===== src/rtl/dino_phys_pkg.sv =====
// Shared sprite-physics types and widths for the T-rex motion, render and collision blocks.
package dino_phys_pkg;

    localparam int unsigned Y_W      = 11;
    localparam int unsigned VEL_W    = 11;
    localparam int unsigned CALC_W   = 12;
    localparam int unsigned SCREEN_H = 480;
    localparam int unsigned VEL_LIM  = 1023;

    typedef enum logic [1:0] {
        GROUNDED = 2'd0,
        RISING   = 2'd1,
        FALLING  = 2'd2
    } phys_state_e;

endpackage


===== src/rtl/jump_integrator.sv =====
// Combinational per-frame integration step: short-hop cap, ceiling/ground clamps, velocity saturation.
module jump_integrator
    import dino_phys_pkg::*;
#(
    parameter int unsigned GROUND_Y = 300,
    parameter int unsigned INIT_VEL = 20,
    parameter int unsigned G        = 1,
    parameter int unsigned CUT_VEL  = 6
) (
    input  logic             launch,
    input  logic             rising,
    input  logic             falling,
    input  logic             jump_held,
    input  logic [Y_W-1:0]   y_cur,
    input  logic [VEL_W-1:0] vel_cur,
    output logic [Y_W-1:0]   y_nxt_c,
    output logic [VEL_W-1:0] vel_nxt_c,
    output logic             touchdown_c,
    output logic             ascend_c
);

    localparam logic signed [CALC_W-1:0] GROUND_S = CALC_W'(GROUND_Y);
    localparam logic signed [CALC_W-1:0] INIT_S   = CALC_W'(INIT_VEL);
    localparam logic signed [CALC_W-1:0] G_S      = CALC_W'(G);
    localparam logic signed [CALC_W-1:0] CUT_S    = CALC_W'(CUT_VEL);
    localparam logic signed [CALC_W-1:0] FLOOR_S  = CALC_W'(-int'(VEL_LIM));
    localparam logic signed [CALC_W-1:0] ZERO_S   = '0;

    logic signed [CALC_W-1:0] y_base;
    logic signed [CALC_W-1:0] v_base;
    logic signed [CALC_W-1:0] y_calc;
    logic signed [CALC_W-1:0] v_calc;

    // A launch is an ordinary step taken from the ground line at launch speed.
    always_comb begin
        y_base      = launch ? GROUND_S : $signed({1'b0, y_cur});
        v_base      = launch ? INIT_S   : $signed({vel_cur[VEL_W-1], vel_cur});
        touchdown_c = 1'b0;

        if (rising && !jump_held && (v_base > CUT_S)) begin
            v_base = CUT_S;
        end

        y_calc = y_base - v_base;
        v_calc = v_base - G_S;

        if (v_calc < FLOOR_S) begin
            v_calc = FLOOR_S;
        end

        if (y_calc < ZERO_S) begin
            y_calc = ZERO_S;
            v_calc = ZERO_S;
        end else if (falling && (y_calc >= GROUND_S)) begin
            y_calc      = GROUND_S;
            v_calc      = ZERO_S;
            touchdown_c = 1'b1;
        end

        y_nxt_c   = y_calc[Y_W-1:0];
        vel_nxt_c = v_calc[VEL_W-1:0];
        ascend_c  = (v_calc > ZERO_S);
    end

endmodule


===== src/rtl/dino_jump_ctrl.sv =====
// T-rex vertical-motion controller: jump request capture, airborne FSM and registered y/vel outputs.
module dino_jump_ctrl
    import dino_phys_pkg::*;
#(
    parameter int unsigned GROUND_Y = 300,
    parameter int unsigned INIT_VEL = 20,
    parameter int unsigned G        = 1,
    parameter int unsigned CUT_VEL  = 6
) (
    input  logic             clk,
    input  logic             rst,
    input  logic             frame_tick,
    input  logic             jump,
    input  logic             freeze,
    output logic [Y_W-1:0]   y,
    output logic [VEL_W-1:0] vel,
    output logic             airborne,
    output logic             landed
);

    phys_state_e      state_q;
    phys_state_e      state_d;
    logic             jump_q;
    logic             jump_pend;
    logic             pend_d;
    logic [Y_W-1:0]   y_d;
    logic [VEL_W-1:0] vel_d;
    logic             airborne_d;
    logic             landed_d;

    logic             step;
    logic             jump_edge;
    logic [Y_W-1:0]   int_y;
    logic [VEL_W-1:0] int_vel;
    logic             int_touchdown;
    logic             int_ascend;

    assign step      = frame_tick && !freeze;
    assign jump_edge = jump && !jump_q;

    jump_integrator #(
        .GROUND_Y (GROUND_Y),
        .INIT_VEL (INIT_VEL),
        .G        (G),
        .CUT_VEL  (CUT_VEL)
    ) u_integrator (
        .launch      (state_q == GROUNDED),
        .rising      (state_q == RISING),
        .falling     (state_q == FALLING),
        .jump_held   (jump),
        .y_cur       (y),
        .vel_cur     (vel),
        .y_nxt_c     (int_y),
        .vel_nxt_c   (int_vel),
        .touchdown_c (int_touchdown),
        .ascend_c    (int_ascend)
    );

    always_ff @(posedge clk) begin
        if (!rst) begin
            state_q   <= GROUNDED;
            y         <= Y_W'(GROUND_Y);
            vel       <= '0;
            airborne  <= 1'b0;
            landed    <= 1'b0;
            jump_q    <= 1'b0;
            jump_pend <= 1'b0;
        end else begin
            state_q   <= state_d;
            y         <= y_d;
            vel       <= vel_d;
            airborne  <= airborne_d;
            landed    <= landed_d;
            jump_q    <= jump;
            jump_pend <= pend_d;
        end
    end

    // Freeze blocks every update, so a pending request survives a paused tick.
    always_comb begin
        state_d  = state_q;
        y_d      = y;
        vel_d    = vel;
        pend_d   = jump_pend;
        landed_d = 1'b0;

        case (state_q)
            GROUNDED: begin
                if (!freeze && jump_edge) begin
                    pend_d = 1'b1;
                end
                if (step && (jump_pend || jump_edge)) begin
                    pend_d  = 1'b0;
                    y_d     = int_y;
                    vel_d   = int_vel;
                    state_d = int_ascend ? RISING : FALLING;
                end
            end
            RISING, FALLING: begin
                if (step) begin
                    y_d   = int_y;
                    vel_d = int_vel;
                    if (int_touchdown) begin
                        state_d  = GROUNDED;
                        landed_d = 1'b1;
                    end else begin
                        state_d = int_ascend ? RISING : FALLING;
                    end
                end
            end
            default: begin
                state_d = GROUNDED;
                y_d     = Y_W'(GROUND_Y);
                vel_d   = '0;
                pend_d  = 1'b0;
            end
        endcase

        airborne_d = (state_d != GROUNDED);
    end

endmodule

===== config.mk =====
export PLATFORM = ihp-sg13g2
export DESIGN_NAME = dino_jump_ctrl
export DESIGN_NICKNAME = d
export VERILOG_FILES = /design/src/rtl/dino_phys_pkg.sv /design/src/rtl/jump_integrator.sv /design/src/rtl/dino_jump_ctrl.sv
export SDC_FILE = /design/constraint.sdc
export NUM_CORES = 1
export LEC_CHECK = 0
export BUFFER_PORTS_ARGS = -buffer_cell sg13g2_buf_2
export CAP_MARGIN = 20
export CORE_MARGIN = 22
export CORE_UTILIZATION = 67
export DETAILED_ROUTE_END_ITERATION = 12
export PLACE_DENSITY = 0.92
export SETUP_SLACK_MARGIN = 0.3
export SLEW_MARGIN = 5
export SYNTH_ARGS = -nofsm -noshare
export SYNTH_HDL_FRONTEND = slang
export SYNTH_HIERARCHICAL = 1
export SYNTH_SLANG_ARGS = --single-unit

===== constraint.sdc =====
create_clock -name clk -period 6.3 [get_ports clk]
set_clock_uncertainty 0.2 [all_clocks]
set_input_delay 0.945 -clock clk [delete_from_list [all_inputs] [get_ports clk]]
set_output_delay 0.945 -clock clk [all_outputs]
set_load 0.01 [all_outputs]

* Word-level counts from Yosys, hierarchy flattened
Cells that the tools add are included.
** Operators by class
- Add/subtract/negate cells :: 2
- Multiply operators :: 0
- Divide/modulo/power cells :: 0
- Order comparisons :: 5
- Equal/unequal tests :: 5
- Shifts and indexed selects :: 0
- Mux-type cells :: 25
- Bitwise operators :: 1
- Reductions and logical operators :: 17
** Operators by type and width (number)
- 2-to-1 mux 11 bit :: 7
- 2-to-1 mux 12 bit :: 5
- one-hot mux 11 bit (2 select lines) :: 2
- greater-or-equal comparator 12 x 10 -> 1 bit, second input constant :: 1
- greater-than comparator 12 x 1 -> 1 bit, second input constant :: 1
- greater-than comparator 12 x 4 -> 1 bit, second input constant :: 1
- < comparator 12 x 1 -> 1 bit, second input constant :: 1
- < comparator 12 x 11 -> 1 bit, second input constant :: 1
- subtractor 12 bit :: 1
- subtractor 12 x 2 -> 12 bit, second input constant :: 1
- 2-to-1 mux 2 bit :: 4
- logical AND 1 bit :: 7
- 2-to-1 mux 1 bit :: 5
- inequality test 2 bit, second input constant :: 2
- one-hot mux 2 bit (2 select lines) :: 1
- AND reduction 2 bit :: 2
- logical NOT 1 bit :: 3
- inequality test 3 bit, second input constant :: 1
- AND reduction 3 bit :: 1
- == test 2 x 1 -> 1 bit, second input constant :: 1
- == test 2 bit, second input constant :: 1
- logical NOT 2 bit :: 1
- one-hot mux 1 bit (2 select lines) :: 1
- nonzero test 2 bit :: 1
- 3 further kinds :: 3
** Storage, ports and cells
- Register bits after elaboration :: 28
- Latch bits :: 0
- Memory bits (writable) :: 0
- ROM bits :: 0
- Input port bits :: 5
- Memories :: 0

* Depth between registers and ports, before layout
Gate-level depths: netlist of the first run.
- Depth in word-level cells :: 16
- Mapped depth :: 19
- Mapped depth without buffers :: 15

* By module
The synthesis of the first run kept the hierarchy.
** By module, submodules not included
- dino_jump_ctrl :: instances 1, cells an instance 140, area each 2672.6 µm²
- jump_integrator :: instances 1, cells an instance 259, area each 2625.1 µm²

* Worst setup path after synthesis of the first run
Ideal clock, no wire load.
- Path kind :: input -> register
- From :: input port jump
- To :: register airborne
- Library setup time :: 116 ps
- Arrival :: 2835 ps
- Slack :: 3148 ps
- Cell stages on the path :: 16
- Cells stage by stage :: nand2b_1 -> o21ai_1 -> buf_1 -> a21o_1 -> a221oi_1 -> buf_2 -> or3_1 -> a221oi_1 -> nand3b_1 -> buf_4 -> mux2_1 -> o21ai_1 -> nor2_1 -> and2_1 -> a221oi_1 -> and2_1
** On the way
- Elaborated cells between the ends (all ways) :: 25
** RTL lines
- start: declaration :: line dino_jump_ctrl.sv:13 : input logic jump,
- logical NOT 1 bit (*) :: line jump_integrator.sv:40 : if (rising && !jump_held && (v_base > CUT_S)) begin
- logical AND 1 bit (*) (2 in a row) :: line jump_integrator.sv:40
- 2-to-1 mux 12 bit (*) :: line jump_integrator.sv:40
- subtractor 12 bit (*) :: line jump_integrator.sv:44 : y_calc = y_base - v_base;
- greater-or-equal comparator 12 x 10 -> 1 bit :: line jump_integrator.sv:54 : end else if (falling && (y_calc >= GROUND_S)) begin
- logical AND 1 bit :: line jump_integrator.sv:54
- 2-to-1 mux 1 bit :: line jump_integrator.sv:54
- 2-to-1 mux 1 bit (*) :: line jump_integrator.sv:51 : if (y_calc < ZERO_S) begin
- named net int_touchdown :: line dino_jump_ctrl.sv:35 : logic int_touchdown;
- 2-to-1 mux 2 bit (*) :: line dino_jump_ctrl.sv:103 : if (int_touchdown) begin
- 2-to-1 mux 2 bit (*) :: line dino_jump_ctrl.sv:100 : if (step) begin
- one-hot mux 2 bit (2 select lines) (*) :: line dino_jump_ctrl.sv:87 : case (state_q)
- nonzero test 2 bit (*) :: line dino_jump_ctrl.sv:119 : airborne_d = (state_d != GROUNDED);
- end signal: assignment :: line dino_jump_ctrl.sv:72 : airborne <= airborne_d;
- end: declaration :: line dino_jump_ctrl.sv:17 : output logic airborne,
Mark *: on every way through the listed nets, which the timed path passes. The rest lies on a longest branch.
A chain may end at the register's enable or synchronous reset.

* Final worst setup path of the first run
- From :: input port jump
- To :: register vel[6]
** On the way
- Word-level cells in the longest chain between the ends :: 11
- Elaborated cells between the ends (all ways) :: 21
** RTL lines
- logical NOT 1 bit (*) :: line jump_integrator.sv:40
- logical AND 1 bit (*) (2 in a row) :: line jump_integrator.sv:40
- 2-to-1 mux 12 bit (*) :: line jump_integrator.sv:40
- subtractor 12 x 2 -> 12 bit / subtractor 12 bit (equally long branches) :: line jump_integrator.sv:45, jump_integrator.sv:44
- < comparator 12 x 11 -> 1 bit / greater-or-equal comparator 12 x 10 -> 1 bit (equally long branches) :: line jump_integrator.sv:47, jump_integrator.sv:54
- 2-to-1 mux 12 bit / logical AND 1 bit (equally long branches) :: line jump_integrator.sv:47, jump_integrator.sv:54
- 2-to-1 mux 12 bit :: line jump_integrator.sv:54
- 2-to-1 mux 12 bit (*) :: line jump_integrator.sv:51
- named net int_vel[6] :: line dino_jump_ctrl.sv:34 : logic [VEL_W-1:0] int_vel;
- 2-to-1 mux 11 bit (on tied branches) :: line dino_jump_ctrl.sv:100, dino_jump_ctrl.sv:92
- one-hot mux 11 bit (2 select lines) (*) :: line dino_jump_ctrl.sv:87
- end signal: assignment :: line dino_jump_ctrl.sv:71 : vel <= vel_d;
- end: declaration :: line dino_jump_ctrl.sv:16 : output logic [VEL_W-1:0] vel,
Mark *: on every way through the listed nets, which the timed path passes. The rest lies on a longest branch. The select of a mux whose other input is x is not followed.

==> results.yml, run 1 <==
placement:
  gp_congestion: 0.496
  hpwlAfterDp_um: 8970
  place_inst: 459
  port_buffers: 28
  post-place-ws_ns: 2.48
logic_synthesis:
  synth_seq_cells: 28
  avgSynthCellArea_um2: 13.3
  ys_top_cells_by_area: "dfrbpq_1, mux2_1, and2_1, o21ai_1, a21oi_1"
  synthFlopType: "dfrbpq_1"
  syn_area_um2: 5300
  synth_area_leader_cell: "dfrbpq_1"
  synth_compound_area_frac: 0.166
  synth_top_area_frac: 0.259
  synth_seq_area_share: 0.259
  ys_types: 36
  muxShareOfSynthArea: 0.106
  ys.warnings.count: 4
  synth_xor_area_frac: 0.0466
  synth_simple_gate_area_frac: 0.352
  synth_comb_area_leader: "simple AND/OR/NAND/NOR gates"
  synthCells: 399
sta:
  final.period_utilization: 0.593
  hold_violations: 0
  timing.fmax_mhz: 268
  drv_slew: 0
  drv_fanout: 0
  setup_tns_ns: 0
  finalSetupViolCount: 0
  rsz0062_at_grt: "false"
  fin_crit_ns: 3.73
  tightestPinTransition_ns: 0.488
  relSlewSlack: 0.806
  setup_slack_ns: 2.57
job:
  cap_violations: 0
final_layout:
  area_growth_pct: 7.81
  final_cell_mix: "and2_1, o21ai_1, nor2_1, mux2_1"
  n_antenna_cell: 0
  final_common_cell: "and2_1"
  drive_gt1_frac: 0.0905
  fin_util: 0.740
  final_cells: 464
  fillers: 394
  fin_nets: 471
global_route:
  grt_max_degree: 9
  grt_pass1_wl_um: 18100
  grt_pass1_vias: 2962
  track_usage: 0.0867
  gr-total-overflow: 0
  antenna_found_initial: 0
power:
  seqPwrFrac: 0.628
  p_int_mw: 0.305
  p_leak_nw: 151
  power_frac_comb: 0.195
  ir_worst_vdd_mv: 1.07
  p_total_mw: 0.394
  p_per_area_nw_per_um2: 69.0
  switching_share: 0.226
  p_clk_frac: 0.176
  p_sw_mw: 0.0893
clock_tree:
  clock_latency_ns: 0.20
  cts_setup_buffers: 0
  cts_tree: "built"
  hold_buffers: 0
  htreeDepth: 2
  clockBufferDepth: 2
  cts_buffers: 5
  cts-root-buf: "buf_4"
  clock_sinks: 28
  clk_pin_slew_ns: 0.06
  cts_resized: 0
setup_path:
  cp-end-kind: "flip-flop"
  r2r-end: "vel[6]"
  cp_cell_sequence: "buf_2 -> nand2b_1 -> o21ai_1 -> a21oi_1 -> a221oi_1 -> or3_1 -> a221oi_1 -> nand3b_1 -> mux2_1 -> a21o_1 -> buf_1 -> nor4_1 -> and2_1 -> mux2_1"
  cp_top_family: "compound AO/OA/AOI/OAI gates"
  slowest_stage: "a221oi_1"
  crit_path_max_fanout: 8
  cp_num_buf_inv: 2
  required_ns: 6.19
  reg2reg_depth: 16
  crit_type: "input port to flip-flop"
  worst-path-stages: 14
  cp_slowest_stage_delay_ns: 0.37
  startpoint_type: "input port"
  r2r_slack_ns: 2.87
  arrival_ns: 3.62
  r2r-start: "state_q[1]"
routing:
  final_antenna_net_count: 0
  viasPerCell: 6.76
  drc: 0
  vias: 3137
  wl_metal3_um: 4520
  metal2Wirelength_um: 5530
  drtIter0Drc: 378
  drt_pass1_iterations: 5
  routedWlPerCell_um: 24.1
  wl_metal4_um: 1110
  wirelength_um: 11200
floorplan:
  tap-cell-count: 0
  die_y_um: 133
  dieArea_um2: 17700
  core-area_um2: 7720
  die_w_um: 133
  start_util: 0.686
  io_pins: 29
  rows: 23
min_path:
  hold_path_class: "flip-flop to flip-flop"
  worstHoldEndpoint: "jump_pend"
  holdPathStages: 2
  worstHoldStart: "jump_pend"
run_status:
  status: "completed"
per-layer routing:
layer / vias to the layer above / track usage / part of all wire
Metal1: 1507 / - / -
Metal3: 213 / 0.125 / 0.40
Metal4: 2 / 0.00425 / 0.099
Metal5: - / 0 / 0.00054
Metal2: 1415 / 0.231 / 0.50
logic make-up after synthesis:
family	count (synthesis)
other	1
AND/OR/NAND/NOR	202
buffers and inverters	33
AO/OA/AOI/OAI	87
XOR/XNOR	17
flip-flops	28
multiplexers	31
synth_stat cells (3+ instances only):
master    instances
nor4_1            5
or3_1             4
mux2_1           31
nand2_1          22
nor2_1           33
and4_1            3
nand3b_1          4
or2_1            10
nor3_1           20
buf_1            10
a21oi_1          29
a22oi_1          10
inv_1             9
buf_4             6
and3_1            3
dfrbpq_1         28
a221oi_1          9
a21o_1            6
nand2b_1         17
o21ai_1          33
nor2b_1          13
xnor2_1          11
and2_1           51
buf_2             5
xor2_1            6
nand3_1           6
cell type report:
cell class              instances  area, um2  area share
tie cells                      28        203      0.0356
multi-input cells             337       3550       0.622
repair buffers                 57        464      0.0813
clock buffers                   5       72.6      0.0127
flip-flops and latches         28       1370       0.240
inverters                       9       49.0     0.00858
stage by stage:
stage / instance area (um2) / hold WS [ns]
2_1_floorplan: 5490 / 0.0868
3_3_place_gp: 5640 / 0.100
3_5_place_dp: 5640 / 0.105
4_1_cts: 5710 / 0.120
5_1_grt: 5710 / 0.150
6_report: 5710 / 0.128
worst reg2reg max path, stage by stage (launching register included):
cell      delay (ns)
dfrbpq_1        0.29
nor2_2          0.09
buf_1           0.16
buf_1           0.17
buf_1           0.18
buf_1           0.16
or2_1           0.14
a221oi_1        0.42
or3_1           0.21
a221oi_1        0.08
nand3b_1        0.29
mux2_1          0.21
a21o_1          0.18
buf_1           0.17
nor4_1          0.18
and2_1          0.12
mux2_1          0.09
flip-flops by register name, summed over array words and instances (netlist names):
signal,count
jump_q,1
jump_pend,1
vel,11
landed,1
y,11
airborne,1
state_q,2
how the worst max path moves through the flow:
stage | startpoint | endpoint | slack, ns
floorplan | jump | airborne | 3.15
global placement | jump | vel[6] | 2.66
detailed placement | jump | vel[6] | 2.48
CTS | jump | vel[6] | 2.66
global route | jump | airborne | 2.37
finish | jump | vel[6] | 2.57
power by group through the flow:
| stage | Combinational (mW) | Sequential, mW | Clock, mW |
|---|---|---|---|
| after floorplan | 0.0596 | 0.252 | 0 |
| after global placement | 0.0731 | 0.251 | 0 |
| after detailed placement | 0.0752 | 0.251 | 0 |
| after CTS | 0.0757 | 0.248 | 0.0708 |
| after global routing | 0.0848 | 0.248 | 0.0762 |
| final | 0.0770 | 0.248 | 0.0695 |
No activity file was read; power rests on OpenSTA's default activity.
==> run 2, diff against run 1 <==
--- a/config.mk
+++ b/config.mk
@@ -5,12 +5,13 @@
 export SDC_FILE = /design/constraint.sdc
 export NUM_CORES = 1
 export LEC_CHECK = 0
+export ABC_AREA = 1
 export BUFFER_PORTS_ARGS = -buffer_cell sg13g2_buf_2
 export CAP_MARGIN = 20
 export CORE_MARGIN = 22
-export CORE_UTILIZATION = 67
+export CORE_UTILIZATION = 54
 export DETAILED_ROUTE_END_ITERATION = 12
-export PLACE_DENSITY = 0.92
+export PLACE_DENSITY = 0.81
 export SETUP_SLACK_MARGIN = 0.3
 export SLEW_MARGIN = 5
 export SYNTH_ARGS = -nofsm -noshare
==> constraint.sdc (replaced) <==
create_clock -name clk -period 3.2 [get_ports clk]
set_clock_uncertainty 0.2 [all_clocks]
set_input_delay 0.48 -clock clk [delete_from_list [all_inputs] [get_ports clk]]
set_output_delay 0.48 -clock clk [all_outputs]
set_load 0.01 [all_outputs]
==> run 2 against run 1 <==
Net effect: flip-flop and latch count did not move; core utilization decreased by 4.4 points; first-iteration DRC count down 44%; wire length down 8.2%; final area is 5.0% lower; combinational power grew 110%; total power is 110% higher; die area grew 1.4%.
==> results.yml, run 2 <==
run_status:
  status: "completed"
setup_path:
  reg2reg_depth: 34
  startpoint_type: "flip-flop"
  required_ns: 3.09
  crit_path_max_fanout: 6
  slowest_stage: "dfrbpq_2"
  cp-end-kind: "flip-flop"
  crit_type: "flip-flop to flip-flop"
  cp_slowest_stage_delay_ns: 0.20
  cp_common_cell: "nand2_2"
  arrival_ns: 3.00
final_layout:
  final_common_cell: "inv_1"
  fin_nets: 485
  final_cells: 481
  drive_gt1_frac: 0.233
  layout_top_registers: "vel: 11 flops, y: 11 flops, state_q: 2 flops"
  design_area_um2: 5430
  n_antenna_cell: 0
  area_growth_pct: 24.4
  final_cell_mix: "inv_1, buf_1, nor2_1, nand2_1"
floorplan:
  dieArea_um2: 17900
  core-area_um2: 7800
  die_y_um: 134
  die_w_um: 134
  rows: 23
  io_pins: 29
  start_util: 0.559
  tap-cell-count: 0
job:
  cap_violations: 0
placement:
  post-place-ws_ns: -0.0369
  port_buffers: 28
  place_inst: 442
  placed_cell_area_um2: 4830
  gp_congestion: 0.485
  hpwlAfterDp_um: 7500
clock_tree:
  cts_tree: "built"
  clockBufferDepth: 2
  cts_buffers: 5
  cts-root-buf: "buf_4"
  clock_latency_ns: 0.20
  htreeDepth: 2
  hold_buffers: 0
  clock_sinks: 28
  clk_pin_slew_ns: 0.05
power:
  power_frac_comb: 0.202
  ir_worst_vdd_mv: 2.05
  p_clk_frac: 0.178
  p_int_mw: 0.632
  p_sw_mw: 0.185
  p_per_area_nw_per_um2: 151
  switching_share: 0.226
  p_total_mw: 0.817
  seqPwrFrac: 0.620
  p_leak_nw: 178
sta:
  final.period_utilization: 0.974
  tightestPinTransition_ns: 0.274
  hold_violations: 0
  rsz0062_at_grt: "true"
  drv_slew: 0
  timing.fmax_mhz: 321
  drv_fanout: 0
  setup_slack_ns: 0.0839
  finalSetupViolCount: 0
  fin_crit_ns: 3.12
  relSlewSlack: 0.891
global_route:
  grt_pass1_wl_um: 15800
  grt.busiest_layer: "Metal2"
  grt_max_degree: 9
  antenna_found_initial: 0
  grtUsagemetal4: 0.00772
  use_metal2: 0.205
  grt_pass1_vias: 2650
  track_usage: 0.0773
  use_metal3: 0.110
  gr-total-overflow: 0
routing:
  wirelength_um: 10300
  viasPerCell: 5.90
  drtIter0Drc: 210
  routedWlPerCell_um: 21.3
  drc: 0
  final_antenna_net_count: 0
  vias: 2839
  drt_pass1_iterations: 4
logic_synthesis:
  ys_top_cells_by_area: "dfrbpq_1, nand2_1, nor2_1, inv_1, o21ai_1"
  synth_most_common_cell: "nand2_1"
  synth_seq_area_share: 0.315
  ys_types: 30
  avgSynthCellArea_um2: 11.5
  syn_area_um2: 4360
  yosys-top-cells-count: "nand2_1, inv_1, nor2_1"
  synthCells: 380
  ys.warnings.count: 4
  synth_top_area_frac: 0.315
  synth_seq_cells: 28
  synth_area_leader_cell: "dfrbpq_1"
  synthFlopType: "dfrbpq_1"
min_path:
  hold_path_class: "flip-flop to flip-flop"
  holdPathStages: 2
## run 2: stage by stage
| stage | hold slack [ns] | util | setup TNS (ns) |
|---|---|---|---|
| after global placement | 0.0868 | 0.618 | 0 |
| after global routing | 0.119 | 0.695 | -0.430 |
| after CTS | 0.0983 | 0.669 | 0 |
| final | 0.0960 | 0.695 | 0 |
| after floorplan | 0.0644 | - | 0 |
| after detailed placement | 0.0808 | 0.618 | -0.0679 |
## run 2: cells by family (layout without fill, tap and decap cells)
| logic type | Yosys count | after routing | share of synthesized area |
|---|---|---|---|
| AND/OR/NAND/NOR | 198 | 198 | 0.383 |
| buffers and inverters | 72 | 146 | 0.106 |
| AO/OA/AOI/OAI | 70 | 70 | 0.158 |
| flip-flops | 28 | 28 | 0.315 |
| XOR/XNOR | 11 | 11 | 0.0366 |
| other | 1 | 28 | 0.00166 |
## run 2: power by group through the flow
stage / logic, mW / clock network (mW) / registers, mW
detailed placement: 0.137 / 0 / 0.513
floorplan: 0.0953 / 0 / 0.514
finish: 0.165 / 0.146 / 0.507
CTS: 0.150 / 0.152 / 0.506
global placement: 0.135 / 0 / 0.512
global route: 0.181 / 0.166 / 0.508
## run 2: cell type report
type	count	area [um2]
clock buffer	8	94.3
timing repair buffer	80	738
fill	396	2380
multi-input combinational	279	2690
sequential	28	1370
tie	28	203
inverter	58	330
## run 2: timing repair
| action | in CTS | in global routing |
|---|---|---|
| setup buffers | 26 | 5 |
| gates resized for setup | 25 | 32 |
| cloned | 0 | 0 |
| pin swaps | 20 | 11 |
| setup endpoints to repair | 11 | 25 |
## run 2: path summary, 6_finish.rpt
path / startpoint / end / slack, ns
max reg2reg: state_q[1] / airborne / 0.08
max: state_q[1] / airborne / 0.08
min: jump_pend / jump_pend / 0.1
min reg2reg: jump_pend / jump_pend / 0.1
## run 2: critical path, delay by kind of cell (launching register included)
family	cells	cell delay, ns
and+or+nand+nor	23	1.63
buffers and inverters	6	0.51
DFF	1	0.20
AOI/OAI and AO/OA	5	0.45
## run 2: metal layers
metal / routed length, um / vias up
Metal2: 5210 / 1265
Metal1: - / 1413
Metal4: 989 / 3
Metal5: 29 / -
Metal3: 4030 / 158
